This design was run with a modified .lib file in place of the original IHP SG13G2 PDK's. Gate delays, capacitances and power were changed (see the excerpt below), so these are not the results of the original IHP SG13G2. The PDK's .lef, .gds and wire RC files are unchanged.

--- src/rtl/mc_controller.sv ---
// ============================================================================
// Module   : mc_controller
// Brief    : Multi-cycle RV32 control FSM (Moore) driving datapath selects and
//            write strobes. Optional macro ILLEGAL_TRAP_EN adds a sticky TRAP.
// Revision : 1.0 - initial release
// ============================================================================
`default_nettype none

module mc_controller (
    input  logic       clk,
    input  logic       rst,
    input  logic [6:0] opcode,
    input  logic       zero,
    input  logic       mem_ready,
    output logic       pc_write,
    output logic       adr_src,
    output logic       mem_write,
    output logic       ir_write,
    output logic [1:0] result_src,
    output logic [1:0] alu_src_a,
    output logic [1:0] alu_src_b,
    output logic [1:0] alu_op,
    output logic       reg_write,
    output logic       illegal
);

    localparam logic [3:0] c_ST_FETCH     = 4'd0;
    localparam logic [3:0] c_ST_DECODE    = 4'd1;
    localparam logic [3:0] c_ST_MEM_ADR   = 4'd2;
    localparam logic [3:0] c_ST_MEM_READ  = 4'd3;
    localparam logic [3:0] c_ST_MEM_WB    = 4'd4;
    localparam logic [3:0] c_ST_MEM_WRITE = 4'd5;
    localparam logic [3:0] c_ST_EXEC_R    = 4'd6;
    localparam logic [3:0] c_ST_EXEC_I    = 4'd7;
    localparam logic [3:0] c_ST_LUI       = 4'd8;
    localparam logic [3:0] c_ST_ALU_WB    = 4'd9;
    localparam logic [3:0] c_ST_BRANCH    = 4'd10;
    localparam logic [3:0] c_ST_JAL       = 4'd11;
`ifdef ILLEGAL_TRAP_EN
    localparam logic [3:0] c_ST_TRAP      = 4'd12;
`endif

    localparam logic [6:0] c_OP_LOAD   = 7'b0000011;
    localparam logic [6:0] c_OP_STORE  = 7'b0100011;
    localparam logic [6:0] c_OP_R      = 7'b0110011;
    localparam logic [6:0] c_OP_I      = 7'b0010011;
    localparam logic [6:0] c_OP_BRANCH = 7'b1100011;
    localparam logic [6:0] c_OP_JAL    = 7'b1101111;
    localparam logic [6:0] c_OP_LUI    = 7'b0110111;

    logic [3:0] r_state;
    logic [3:0] w_next;
    logic       w_pc_update;
    logic       w_branch;
    logic       w_mem_write;
    logic       w_ir_write;
    logic       w_reg_write;

    always_ff @(posedge clk) begin
        if (rst) begin
            r_state <= c_ST_FETCH;
        end else begin
            r_state <= w_next;
        end
    end

    always_comb begin
        w_next = c_ST_FETCH;
        case (r_state)
            c_ST_FETCH:     w_next = mem_ready ? c_ST_DECODE : c_ST_FETCH;
            c_ST_DECODE: begin
                case (opcode)
                    c_OP_LOAD,
                    c_OP_STORE:  w_next = c_ST_MEM_ADR;
                    c_OP_R:      w_next = c_ST_EXEC_R;
                    c_OP_I:      w_next = c_ST_EXEC_I;
                    c_OP_BRANCH: w_next = c_ST_BRANCH;
                    c_OP_JAL:    w_next = c_ST_JAL;
                    c_OP_LUI:    w_next = c_ST_LUI;
`ifdef ILLEGAL_TRAP_EN
                    default:     w_next = c_ST_TRAP;
`else
                    default:     w_next = c_ST_FETCH;
`endif
                endcase
            end
            // opcode[5] separates store (0100011) from load (0000011)
            c_ST_MEM_ADR:   w_next = opcode[5] ? c_ST_MEM_WRITE : c_ST_MEM_READ;
            c_ST_MEM_READ:  w_next = mem_ready ? c_ST_MEM_WB : c_ST_MEM_READ;
            c_ST_MEM_WB:    w_next = c_ST_FETCH;
            c_ST_MEM_WRITE: w_next = mem_ready ? c_ST_FETCH : c_ST_MEM_WRITE;
            c_ST_EXEC_R,
            c_ST_EXEC_I,
            c_ST_LUI,
            c_ST_JAL:       w_next = c_ST_ALU_WB;
            c_ST_ALU_WB,
            c_ST_BRANCH:    w_next = c_ST_FETCH;
`ifdef ILLEGAL_TRAP_EN
            c_ST_TRAP:      w_next = c_ST_TRAP;
`endif
            default:        w_next = c_ST_FETCH;
        endcase
    end

    always_comb begin
        w_pc_update = 1'b0;
        w_branch    = 1'b0;
        w_mem_write = 1'b0;
        w_ir_write  = 1'b0;
        w_reg_write = 1'b0;
        adr_src     = 1'b0;
        result_src  = 2'b00;
        alu_src_a   = 2'b00;
        alu_src_b   = 2'b00;
        alu_op      = 2'b00;
        case (r_state)
            c_ST_FETCH: begin
                alu_src_b   = 2'b10;
                result_src  = 2'b10;
                w_ir_write  = mem_ready;
                w_pc_update = mem_ready;
            end
            c_ST_DECODE: begin
                alu_src_a = 2'b01;
                alu_src_b = 2'b01;
            end
            c_ST_MEM_ADR: begin
                alu_src_a = 2'b10;
                alu_src_b = 2'b01;
            end
            c_ST_MEM_READ:  adr_src = 1'b1;
            c_ST_MEM_WB: begin
                result_src  = 2'b01;
                w_reg_write = 1'b1;
            end
            c_ST_MEM_WRITE: begin
                adr_src     = 1'b1;
                w_mem_write = 1'b1;
            end
            c_ST_EXEC_R: begin
                alu_src_a = 2'b10;
                alu_op    = 2'b10;
            end
            c_ST_EXEC_I: begin
                alu_src_a = 2'b10;
                alu_src_b = 2'b01;
                alu_op    = 2'b10;
            end
            c_ST_LUI: begin
                alu_src_a = 2'b11;
                alu_src_b = 2'b01;
            end
            c_ST_ALU_WB:    w_reg_write = 1'b1;
            c_ST_BRANCH: begin
                alu_src_a = 2'b10;
                alu_op    = 2'b01;
                w_branch  = 1'b1;
            end
            c_ST_JAL: begin
                alu_src_a   = 2'b01;
                alu_src_b   = 2'b10;
                w_pc_update = 1'b1;
            end
            default: ;
        endcase
    end

    // Strobes are masked while reset is asserted so no write escapes mid-reset
    assign pc_write  = ~rst & (w_pc_update | (w_branch & zero));
    assign mem_write = ~rst & w_mem_write;
    assign ir_write  = ~rst & w_ir_write;
    assign reg_write = ~rst & w_reg_write;

`ifdef ILLEGAL_TRAP_EN
    assign illegal = (r_state == c_ST_TRAP);
`else
    assign illegal = 1'b0;
`endif

endmodule

`default_nettype wire

--- config.mk ---
export PLATFORM = ihp-sg13g2
export DESIGN_NAME = mc_controller
export DESIGN_NICKNAME = d
export VERILOG_FILES = /design/src/rtl/mc_controller.sv
export SDC_FILE = /design/constraint.sdc
export NUM_CORES = 1
export LEC_CHECK = 0
export ABC_AREA = 0
export BUFFER_PORTS_ARGS = -buffer_cell sg13g2_buf_2
export CAP_MARGIN = 0
export CORE_AREA = 20 20 83 86
export CTS_CLUSTER_SIZE = 8
export DETAILED_ROUTE_END_ITERATION = 10
export DIE_AREA = 0 0 103 106
export LIB_FILES = /design/modified/sg13g2_stdcell_typ_1p20V_25C.lib
export PLACE_DENSITY = 0.52
export SYNTH_ARGS = -nofsm -noshare
export SYNTH_HDL_FRONTEND = slang
export SYNTH_SLANG_ARGS = --single-unit
--- constraint.sdc ---
create_clock -name clk -period 1.1 [get_ports clk]
set_input_delay 0.22 -clock clk [delete_from_list [all_inputs] [get_ports clk]]
set_output_delay 0.22 -clock clk [all_outputs]
set_load 0.01 [all_outputs]
--- ihp-sg13g2_excerpts/config.mk ---
# From ihp-sg13g2/config.mk (excerpt)
# The design's config.mk overrides what is set with ?=.
export DONT_USE_CELLS += \
sg13g2_lgcp_1 \
sg13g2_sighold \
sg13g2_slgcp_1 \
sg13g2_dfrbp_2
export MIN_ROUTING_LAYER    ?= Metal2
export MAX_ROUTING_LAYER    ?= Metal5
--- ihp-sg13g2_excerpts/tech.lef ---
# From ihp-sg13g2/lef/sg13g2_tech.lef (excerpt)
LAYER Metal1
  TYPE ROUTING ;
  DIRECTION HORIZONTAL ;
  PITCH 0.42 ;
  WIDTH 0.16 ;
END Metal1
LAYER Metal2
  TYPE ROUTING ;
  DIRECTION VERTICAL ;
  PITCH 0.48 ;
  WIDTH 0.20 ;
END Metal2
LAYER Metal3
  TYPE ROUTING ;
  DIRECTION HORIZONTAL ;
  PITCH 0.42 ;
  WIDTH 0.20 ;
END Metal3
LAYER Metal4
  TYPE ROUTING ;
  DIRECTION VERTICAL ;
  PITCH 0.48 ;
  WIDTH 0.20 ;
END Metal4
LAYER Metal5
  TYPE ROUTING ;
  DIRECTION HORIZONTAL ;
  PITCH 0.42 ;
  WIDTH 0.20 ;
END Metal5
# From ihp-sg13g2/lef/sg13g2_stdcell.lef (excerpt)
SITE CoreSite
  CLASS CORE ;
  SIZE 0.48 BY 3.78 ;
END CoreSite
--- ihp-sg13g2_excerpts/setRC.tcl ---
# From ihp-sg13g2/setRC.tcl (excerpt)
# Resistance in kohm and capacitance in pF, per um of wire. Final timing uses extracted values instead.
set_layer_rc -layer Metal2 -resistance 2.53519E-03 -capacitance 1.69121E-04
set_layer_rc -layer Metal3 -resistance 1.54329E-03 -capacitance 1.82832E-04
set_layer_rc -layer Metal4 -resistance 6.31424E-04 -capacitance 1.66454E-04
set_layer_rc -layer Metal5 -resistance 6.84051E-04 -capacitance 8.57431E-05
set_wire_rc -signal -resistance 2.07259E-03 -capacitance 1.73072E-04
set_wire_rc -clock -resistance 2.48603E-03 -capacitance 1.44812E-04
--- ihp-sg13g2_excerpts/modified/cells.lib ---
/* modified .lib (not the original values) */
/* Excerpt of the modified library that the flow read. It holds, for a selection of cell families,
   the type with the most total area after synthesis. Some cells of the worst setup path after
   layout are included. Some of that path's arcs have their delay table, with only the index points
   near the path's slews and loads. Of an arc's conditions, only those that set its delay on the
   path are kept. The other tables are samples, cut to their first index points. Other cells,
   attributes and tables are omitted. */
/* /design/modified/sg13g2_stdcell_typ_1p20V_25C.lib (modified) */
library (sg13g2_stdcell_typ_1p20V_25C) {
  delay_model : table_lookup;
  capacitive_load_unit (1,pf);
  leakage_power_unit : "1pW";
  time_unit : "1ns";
  voltage_unit : "1V";
  input_threshold_pct_fall : 50;
  input_threshold_pct_rise : 50;
  nom_voltage : 1.2;
  output_threshold_pct_fall : 50;
  output_threshold_pct_rise : 50;
  slew_lower_threshold_pct_fall : 20;
  slew_lower_threshold_pct_rise : 20;
  slew_upper_threshold_pct_fall : 80;
  slew_upper_threshold_pct_rise : 80;
  power_lut_template (POWER_7x7ds1) {
    variable_1 : input_transition_time;
    variable_2 : total_output_net_capacitance;
  }
  lu_table_template (TIMING_DELAY_7x7ds1) {
    variable_1 : input_net_transition;
    variable_2 : total_output_net_capacitance;
  }
  power_lut_template (passive_POWER_7x1ds1) {
    variable_1 : input_transition_time;
  }
  cell (sg13g2_a21oi_1) {
    area : 9.072;
    cell_leakage_power : 137.372;
    pin (Y) {
      direction : "output";
      function : "!((A1*A2)+B1)";
      timing () {
        related_pin : "A1";
        timing_sense : negative_unate;
        timing_type : combinational;
        cell_rise (TIMING_DELAY_7x7ds1) {
          index_1 ("0.0186, 0.0966");
          index_2 ("0.001, 0.0234, 0.039");
          values ( \
            "0.055354, 0.21087, 0.317108", \
            "0.0857244, 0.249171, 0.35591" \
          );
        }
      }
    }
    pin (A1) {
      direction : "input";
      capacitance : 0.002381;
    }
    pin (A2) {
      direction : "input";
      capacitance : 0.0024091;
    }
    pin (B1) {
      direction : "input";
      capacitance : 0.00227385;
    }
  }
  cell (sg13g2_and2_1) {
    area : 9.072;
    cell_leakage_power : 170.636;
    pin (X) {
      direction : "output";
      function : "(A*B)";
      timing () {
        related_pin : "A";
        timing_sense : positive_unate;
        timing_type : combinational;
        cell_rise (TIMING_DELAY_7x7ds1) {
          index_1 ("0.0186, 0.0966");
          index_2 ("0.001, 0.0234");
          values ( \
            "0.0603307, 0.122925", \
            "0.0896234, 0.153103" \
          );
        }
      }
    }
    pin (A) {
      direction : "input";
      capacitance : 0.00221203;
    }
    pin (B) {
      direction : "input";
      capacitance : 0.00220642;
    }
  }
  cell (sg13g2_buf_1) {
    area : 7.2576;
    cell_leakage_power : 164.372;
    pin (X) {
      direction : "output";
      function : "A";
      timing () {
        related_pin : "A";
        timing_sense : positive_unate;
        timing_type : combinational;
        cell_fall (TIMING_DELAY_7x7ds1) {
          index_1 ("0.0186, 0.0966");
          index_2 ("0.001, 0.0234");
          values ( \
            "0.0432126, 0.0884706", \
            "0.0700947, 0.116552" \
          );
        }
      }
    }
    pin (A) {
      direction : "input";
      capacitance : 0.00165227;
    }
  }
  cell (sg13g2_dfrbpq_1) {
    area : 48.9888;
    cell_leakage_power : 597.304;
    pin (Q) {
      direction : "output";
      function : "IQ";
    }
    pin (CLK) {
      direction : "input";
      capacitance : 0.00193878;
      internal_power () {
        rise_power (passive_POWER_7x1ds1) {
          index_1 ("0.0186, 0.0966");
          values ( \
            "0.020768, 0.0200417" \
          );
        }
      }
    }
    pin (D) {
      direction : "input";
      capacitance : 0.000993734;
    }
    pin (RESET_B) {
      direction : "input";
      capacitance : 0.00356066;
    }
    ff (IQ,IQN) {
      clear : "RESET_B'";
      clocked_on : "CLK";
      next_state : "D";
    }
  }
  cell (sg13g2_dfrbpq_2) {
    area : 50.8032;
    pin (Q) {
      direction : "output";
      function : "IQ";
      timing () {
        related_pin : "CLK";
        timing_sense : non_unate;
        timing_type : rising_edge;
        cell_fall (TIMING_DELAY_7x7ds1) {
          index_1 ("0.0186, 0.0966");
          index_2 ("0.001, 0.0468");
          values ( \
            "0.18014, 0.247503", \
            "0.220723, 0.288008" \
          );
        }
      }
    }
    pin (CLK) {
      direction : "input";
      capacitance : 0.00194534;
    }
    pin (D) {
      direction : "input";
      capacitance : 0.000996296;
    }
    pin (RESET_B) {
      direction : "input";
      capacitance : 0.0035915;
    }
    ff (IQ,IQN) {
      clear : "RESET_B'";
      clocked_on : "CLK";
      next_state : "D";
    }
  }
  cell (sg13g2_inv_1) {
    area : 5.4432;
    cell_leakage_power : 99.5451;
    pin (Y) {
      direction : "output";
      function : "!(A)";
      timing () {
        related_pin : "A";
        timing_sense : negative_unate;
        timing_type : combinational;
        cell_rise (TIMING_DELAY_7x7ds1) {
          index_1 ("0.0186, 0.0966");
          index_2 ("0.001, 0.0234");
          values ( \
            "0.0224155, 0.0925376", \
            "0.0434184, 0.138843" \
          );
        }
      }
    }
    pin (A) {
      direction : "input";
      capacitance : 0.00209324;
    }
  }
  cell (sg13g2_nand2_1) {
    area : 7.2576;
    cell_leakage_power : 103.182;
    pin (Y) {
      direction : "output";
      function : "!(A*B)";
      timing () {
        related_pin : "A";
        timing_sense : negative_unate;
        timing_type : combinational;
        cell_rise (TIMING_DELAY_7x7ds1) {
          index_1 ("0.0186, 0.0966, 0.174");
          index_2 ("0.001, 0.0234");
          values ( \
            "0.0258985, 0.0990207", \
            "0.0498244, 0.147645", \
            "0.0617644, 0.186171" \
          );
        }
      }
    }
    pin (A) {
      direction : "input";
      capacitance : 0.00193357;
    }
    pin (B) {
      direction : "input";
      capacitance : 0.00199534;
    }
  }
  cell (sg13g2_nor2_1) {
    area : 7.2576;
    cell_leakage_power : 198.187;
    pin (Y) {
      direction : "output";
      function : "!(A+B)";
      internal_power () {
        related_pin : "B";
        rise_power (POWER_7x7ds1) {
          index_1 ("0.0186, 0.0966");
          index_2 ("0.001, 0.0234");
          values ( \
            "0.00225438, 0.00267604", \
            "0.00217019, 0.00242041" \
          );
        }
      }
    }
    pin (A) {
      direction : "input";
      capacitance : 0.00276702;
    }
    pin (B) {
      direction : "input";
      capacitance : 0.00265634;
    }
  }
  cell (sg13g2_nor3_1) {
    area : 9.072;
    pin (Y) {
      direction : "output";
      function : "!(A+B+C)";
      timing () {
        related_pin : "C";
        timing_sense : negative_unate;
        timing_type : combinational;
        cell_rise (TIMING_DELAY_7x7ds1) {
          index_1 ("0.0186, 0.0966");
          index_2 ("0.001, 0.0234, 0.039");
          values ( \
            "0.0560694, 0.261021, 0.400367", \
            "0.0815266, 0.291026, 0.430919" \
          );
        }
      }
    }
    pin (A) {
      direction : "input";
      capacitance : 0.00273999;
    }
    pin (B) {
      direction : "input";
      capacitance : 0.00275026;
    }
    pin (C) {
      direction : "input";
      capacitance : 0.00263787;
    }
  }
  cell (sg13g2_o21ai_1) {
    area : 9.072;
    cell_leakage_power : 253.28;
    pin (Y) {
      direction : "output";
      function : "!((A1+A2)*B1)";
      timing () {
        related_pin : "A1";
        timing_sense : negative_unate;
        timing_type : combinational;
        cell_rise (TIMING_DELAY_7x7ds1) {
          index_1 ("0.0186, 0.0966, 0.174");
          index_2 ("0.001, 0.0234, 0.039");
          values ( \
            "0.0681783, 0.2281, 0.337604", \
            "0.0972553, 0.261153, 0.370945", \
            "0.116162, 0.28944, 0.399635" \
          );
        }
      }
      internal_power () {
        related_pin : "B1";
        rise_power (POWER_7x7ds1) {
          index_1 ("0.0186, 0.0966");
          index_2 ("0.001, 0.0234");
          values ( \
            "0.0031761, 0.00413925", \
            "0.00288847, 0.0036966" \
          );
        }
      }
    }
    pin (A1) {
      direction : "input";
      capacitance : 0.00296696;
    }
    pin (A2) {
      direction : "input";
      capacitance : 0.00293973;
    }
    pin (B1) {
      direction : "input";
      capacitance : 0.00282447;
    }
  }
  cell (sg13g2_or3_1) {
    area : 12.7008;
    cell_leakage_power : 182.885;
    pin (X) {
      direction : "output";
      function : "(A+B+C)";
      timing () {
        related_pin : "A";
        timing_sense : positive_unate;
        timing_type : combinational;
        cell_rise (TIMING_DELAY_7x7ds1) {
          index_1 ("0.0186, 0.0966");
          index_2 ("0.001, 0.0234, 0.039");
          values ( \
            "0.0613286, 0.125587, 0.167112", \
            "0.10017, 0.164803, 0.20629" \
          );
        }
      }
    }
    pin (A) {
      direction : "input";
      capacitance : 0.00238669;
    }
    pin (B) {
      direction : "input";
      capacitance : 0.00232542;
    }
    pin (C) {
      direction : "input";
      capacitance : 0.00221083;
    }
  }
  cell (sg13g2_tiehi) {
    area : 7.2576;
    cell_leakage_power : 134.713;
    pin (L_HI) {
      direction : "output";
      function : "1";
    }
  }
  cell (sg13g2_xnor2_1) {
    area : 14.5152;
    cell_leakage_power : 373.953;
    pin (Y) {
      direction : "output";
      function : "!(A^B)";
      timing () {
        related_pin : "A";
        timing_sense : positive_unate;
        timing_type : combinational;
        when : "B";
        cell_fall (TIMING_DELAY_7x7ds1) {
          index_1 ("0.0186, 0.0966");
          index_2 ("0.001, 0.0234");
          values ( \
            "0.0719049, 0.169629", \
            "0.107801, 0.205731" \
          );
        }
      }
    }
    pin (A) {
      direction : "input";
      capacitance : 0.00416012;
    }
    pin (B) {
      direction : "input";
      capacitance : 0.00376535;
    }
  }
}
(results with the modified .lib)
After elaboration in Yosys (flattened, before gate mapping):

Cells that the tools add are included.

* equality and inequality tests: 18
* muxes and demuxes: 16
* bitwise logic cells: 7
* reductions and logical operators: 10

Operators by type and width (number)
* one-hot mux 4 bit (6 select lines): 2
* equality test 7 x 6 -> 1 bit (second input constant): 3
* equality test 4 x 3 -> 1 bit (second input constant): 4
* equality test 4 bit (second input constant): 4
* equality test 7 bit (second input constant): 2
* one-hot mux 2 bit (2 select lines): 3
* OR reduction 2 bit: 6
* OR reduction 4 bit: 3
* two-way mux 3 bit: 3
* equality test 4 x 2 -> 1 bit (second input constant): 2
* equality test 7 x 2 -> 1 bit (second input constant): 1
* equality test 7 x 5 -> 1 bit (second input constant): 1
* two-way mux 1 bit: 6
* one-hot mux 2 bit (3 select lines): 1
* bitwise AND 1 bit: 5
* equality test 4 x 1 -> 1 bit (second input constant): 1
* zero test 4 bit: 1
* one-hot mux 1 bit (2 select lines): 1
* NOT 1 bit: 1
* bitwise OR 1 bit: 1

* flip-flop bits (word level): 4
* input bits: 11
* output and inout port bits: 14

Logic depth before layout (Yosys ltp):

* word-level depth: 5
* gate-level depth with buffers: 6

Worst setup path after synthesis:

OpenSTA, ideal clock, no wires.

* path type: reg2reg
* from: register r_state[1]
* to: register r_state[0]
* data arrival time: 0.808 ns
* setup slack: 0.154 ns
* stages on the path, launching flop included: 7
* period minus slack after synthesis: 0.946 ns
* cell sequence: dfrbpq_1 > buf_8 > nand3b_1 > nor4_2 > a221oi_1 > or3_1 > o21ai_1

* cells in the longest elaborated chain, start to end: 3
* elaborated cells between the ends (all ways): 11
* classes of those cells: eq/ne (8); mux (1); reduce/logical (2)

Ends and longest elaborated chain
* from (decl): line 51 `logic [3:0] r_state;`
* from (signal assigned): line 61 `r_state <= c_ST_FETCH;`
* from (signal assigned): line 63 `r_state <= w_next;`
* equality test 4 bit or equality test 4 x 3 -> 1 bit (tied branches): line 69 `case (r_state)`
* OR reduction 4 bit: line 69
* one-hot mux 4 bit (6 select lines) *: line 69

Mark *: on every way between the ends. The rest lies on a longest branch, timed or not.
A chain may end at the register's enable or synchronous reset.

Final worst setup path:

* from: register r_state[2]
* to: output adr_src

* cells in the longest elaborated chain, start to end: 3
* elaborated cells between the ends (all ways): 4
* classes of those cells: eq/ne (2); mux (1); reduce/logical (1)

Ends and longest elaborated chain
* equality test 4 x 3 -> 1 bit or equality test 4 x 2 -> 1 bit (tied branches): line 116 `case (r_state)`
* OR reduction 2 bit (no line) *
* two-way mux 1 bit *: line 116
* to (decl): line 16 `output logic adr_src,`

Marked as above.

Use of the excerpt's cells after synthesis:

Cells by type
* dfrbpq_1: number 4, area of all instances 196.0 um2
* o21ai_1: number 11, area of all instances 99.8 um2
* nor2_1: number 13, area of all instances 94.3 um2
* nor3_1: number 7, area of all instances 63.5 um2
* buf_1: number 8, area of all instances 58.1 um2
* a21oi_1: number 6, area of all instances 54.4 um2
* and2_1: number 4, area of all instances 36.3 um2
* nand2_1: number 5, area of all instances 36.3 um2
* xnor2_1: number 2, area of all instances 29.0 um2
* inv_1: number 4, area of all instances 21.8 um2
* or3_1: number 1, area of all instances 12.7 um2
* tiehi: number 1, area of all instances 7.3 um2
* types not in the excerpt (14): number 27, area of all instances 310.1 um2
* total: number 93, area of all instances 1019.6 um2

Cell delays on the worst setup path of the routed design:

Extracted parasitics: loads include the wires, and delays are computed at the effective capacitance, not at the whole load.

* path type: reg2out
* clock arrival at the launching flip-flop: 0.1016 ns

Arc by arc
* dfrbpq_2: timing arc CLK->Q, edges rise->fall, input wire delay 0.0000 ns, input slew 0.0210 ns, fanout 7, output load 0.0290 pF, cell delay 0.2222 ns
* buf_8: timing arc A->X, edges fall->fall, input wire delay 0.0005 ns, input slew 0.0615 ns, fanout 4, output load 0.0142 pF, cell delay 0.0723 ns
* xnor2_1: timing arc A->Y, edges fall->fall, input wire delay 0.0001 ns, input slew 0.0183 ns, fanout 2, output load 0.0086 pF, cell delay 0.1051 ns
* buf_1: timing arc A->X, edges fall->fall, input wire delay 0.0001 ns, input slew 0.0692 ns, fanout 1, output load 0.0021 pF, cell delay 0.0629 ns
* buf_1: timing arc A->X, edges fall->fall, input wire delay 0.0000 ns, input slew 0.0156 ns, fanout 1, output load 0.0034 pF, cell delay 0.0471 ns
* buf_1: timing arc A->X, edges fall->fall, input wire delay 0.0000 ns, input slew 0.0170 ns, fanout 1, output load 0.0031 pF, cell delay 0.0469 ns
* nor3_1: timing arc C->Y, edges fall->rise, input wire delay 0.0000 ns, input slew 0.0163 ns, fanout 1, output load 0.0029 pF, cell delay 0.0726 ns
* buf_2: timing arc A->X, edges rise->rise, input wire delay 0.0000 ns, input slew 0.0821 ns, fanout 1, output load 0.0124 pF, cell delay 0.0853 ns

* data arrival time: 0.8169 ns
* required time: 0.8800 ns
* setup slack: 0.0631 ns

(results with the modified .lib)
==> results.py <==
metrics = {
    "timing": {
        "fin_tns_setup_ps": 0,
        "skew_ps": 0.7273,
        "setup_viol": 0,
        "relSlewSlack": 0.9115,
        "drv_slew": 0,
        "period_needed_ps": 1037,
        "drv_fanout": 0,
        "final_hold_viol_count": 0,
        "timing.final.crit_share": 0.9427,
        "fmax_mhz": 964.4,
        "tightest_slew_ps": 221.8,
    },
    "detailed_routing": {
        "wl_per_cell_um": 20.45,
        "wl_metal4_um": 23,
        "drt_pass1_iterations": 4,
        "drc": 0,
        "drt_iter0_drc": 26,
        "wl_um": 2699,
        "via_count": 722,
        "routedLengthmetal2_um": 1592,
        "routed_via_density": 5.470,
        "drtAntennaViolNets": 0,
        "route.metal3.wl_um": 1083,
    },
    "die": {
        "core_um2": 3774,
        "io_pins": 25,
        "fp-row-count": 16,
        "die-area_um2": 10920,
        "die_x_um": 103,
        "die_h_um": 106,
        "taps": 0,
        "initial_utilization": 0.2702,
    },
    "setup_path": {
        "critical_path_class": "flip-flop to primary output",
        "critPathBufInv": 5,
        "cp_cell_sequence": "buf_8 > xnor2_1 > buf_1 > buf_1 > buf_1 > nor3_1 > buf_2",
        "critPathLaunchType": "flip-flop",
        "slowest_stage": "dfrbpq_2",
        "crit_required_ps": 880,
        "crit_fanout": 7,
        "arrival_ps": 820,
        "end_kind": "primary output",
        "critPathTopFamily": "buffers and inverters",
        "critPathMaxStageDelay_ps": 220,
        "crit_path_frequent_cell": "buf_1",
    },
    "clocking": {
        "root_buffer": "buf_2",
        "clock_latency_ps": 100,
        "cts.sinks": 4,
        "htreeDepth": 1,
        "ctsLongestPathBuffers": 2,
        "numCtsBuffers": 3,
        "clkTransAtPathRegs_ps": 20,
        "cts_tree": "built",
        "hold_buffers": 0,
    },
    "worst_hold_path": {
        "hold_class": "input pin to flip-flop",
    },
    "finish": {
        "insertedDiodeCount": 0,
        "nets": 145,
        "areaGrowthSynthToFinish_pct": 37.19,
        "top_register": "r_state",
        "largest_reg_flops": 4,
        "drive_gt1_frac": 0.2955,
        "reg_top3": "r_state: 4 flops",
    },
    "place": {
        "place.gp.congestion": 0.5287,
        "portBuffers": 23,
        "hpwl_um": 2219,
    },
    "run_status": {
        "outcome": "finished, final reports clean",
    },
    "synth": {
        "avgSynthCellArea_um2": 10.96,
        "netlist_instances": 93,
        "ys_ff_latch": 4,
        "yosysWarnings": 1,
        "syn_area_um2": 1020,
        "synthDistinctLibCells": 26,
        "synth_seq_area_share": 0.1922,
        "ys.flop_type": "dfrbpq_1",
    },
    "grt": {
        "grt_pass1_vias": 699,
        "grt_pass1_wl_um": 4183,
        "grt_max_degree": 9,
        "grt_antenna_before_repair": 0,
        "overflow": 0,
        "grt.total_usage": 0.03468,
    },
    "flow_run": {
        "max-cap-violations": 0,
    },
    "power_and_ir_drop": {
        "power_density_nw_per_um2": 424.6,
        "vdd_drop_max_mv": 1.826,
        "total_power_uw": 594.0,
        "leakage_uw": 0.3354,
    },
}
-- cells in the final DEF (no fill, tap or decap), drive strengths merged, types with 3 or more instances in the layout --
master	Yosys	layout
nor4	4	4
a21oi	6	6
nand2	5	5
and2	4	4
nor2b	3	3
buf	9	45
dfrbpq	4	4
a22oi	3	3
nand2b	4	4
tiehi	1	4
nand3	3	3
a221oi	3	3
nor2	13	13
inv	4	4
nor3	7	7
o21ai	11	11
-- synthesized netlist by cell type, drive strengths merged (4+ instances only) --
cell / instances / share of area
a21oi: 6 / 0.053
and2: 4 / 0.036
buf: 9 / 0.080
dfrbpq: 4 / 0.19
inv: 4 / 0.021
nand2: 5 / 0.036
nand2b: 4 / 0.036
nor2: 13 / 0.093
nor3: 7 / 0.062
nor4: 4 / 0.053
o21ai: 11 / 0.098
-- final cells by class --
cell class	count	area, µm²
timing repair buffer	42	381.0
inverter	4	25.40
tie	5	36.29
multi-input combinational	74	725.8
clock buffer	3	27.22
fill	268	2375
sequential	4	203.2
-- cell families after synthesis --
group,count (synthesis),share of synthesized area
buffers and inverters,13,0.1014
flip-flops,4,0.1922
AND/OR/NAND/NOR,48,0.4253
AO/OA/AOI/OAI,24,0.2383
other,2,0.01424
XOR/XNOR,2,0.02847
-- timing repair --
action                     4_1_cts  5_1_grt
resized for setup                0       13
setup buffers                    0        6
setup endpoints to repair        0        9
-- metal layers --
metal,global-route usage,vias up,share of wire
Metal2,0.09241,315,0.59
Metal4,0,0,0.0085
Metal3,0.05234,6,0.40
Metal1,-,401,-
Metal5,0,-,0
-- metrics by stage --
| step | instance area [µm²] | hold slack (ps) | cells | utilization | setup slack, ps |
|---|---|---|---|---|---|
| final | 1399 | 290.1 | 132 | 0.3707 | 63.08 |
| after global routing | 1399 | 297.9 | 132 | 0.3707 | -15.11 |
| after CTS | 1292 | 283.3 | 126 | 0.3423 | 18.58 |
| after detailed placement | 1265 | 391.9 | 123 | 0.3351 | 54.91 |
| after global placement | 1265 | 399.4 | 123 | 0.3351 | 68.15 |
| after floorplan | 1041 | 361.0 | 96 | - | 154.1 |
-- where the power goes --
group | switching, µW | internal, µW
registers | 3.49 | 380
clock network | 27.1 | 84.7
logic | 41.5 | 57.0
total | 72.1 | 522
-- path summary, 6_finish.rpt --
check / startpoint / to / slack [ps] / cells after the start
worst max-delay path: r_state[2] / adr_src / 60 / 7
worst min-delay path: rst / r_state[3] / 290 / 2
worst min register to register: r_state[2] / r_state[1] / 460 / 4
worst max register to register: r_state[1] / r_state[0] / 80 / 5
No activity file was read; power rests on OpenSTA's default activity.
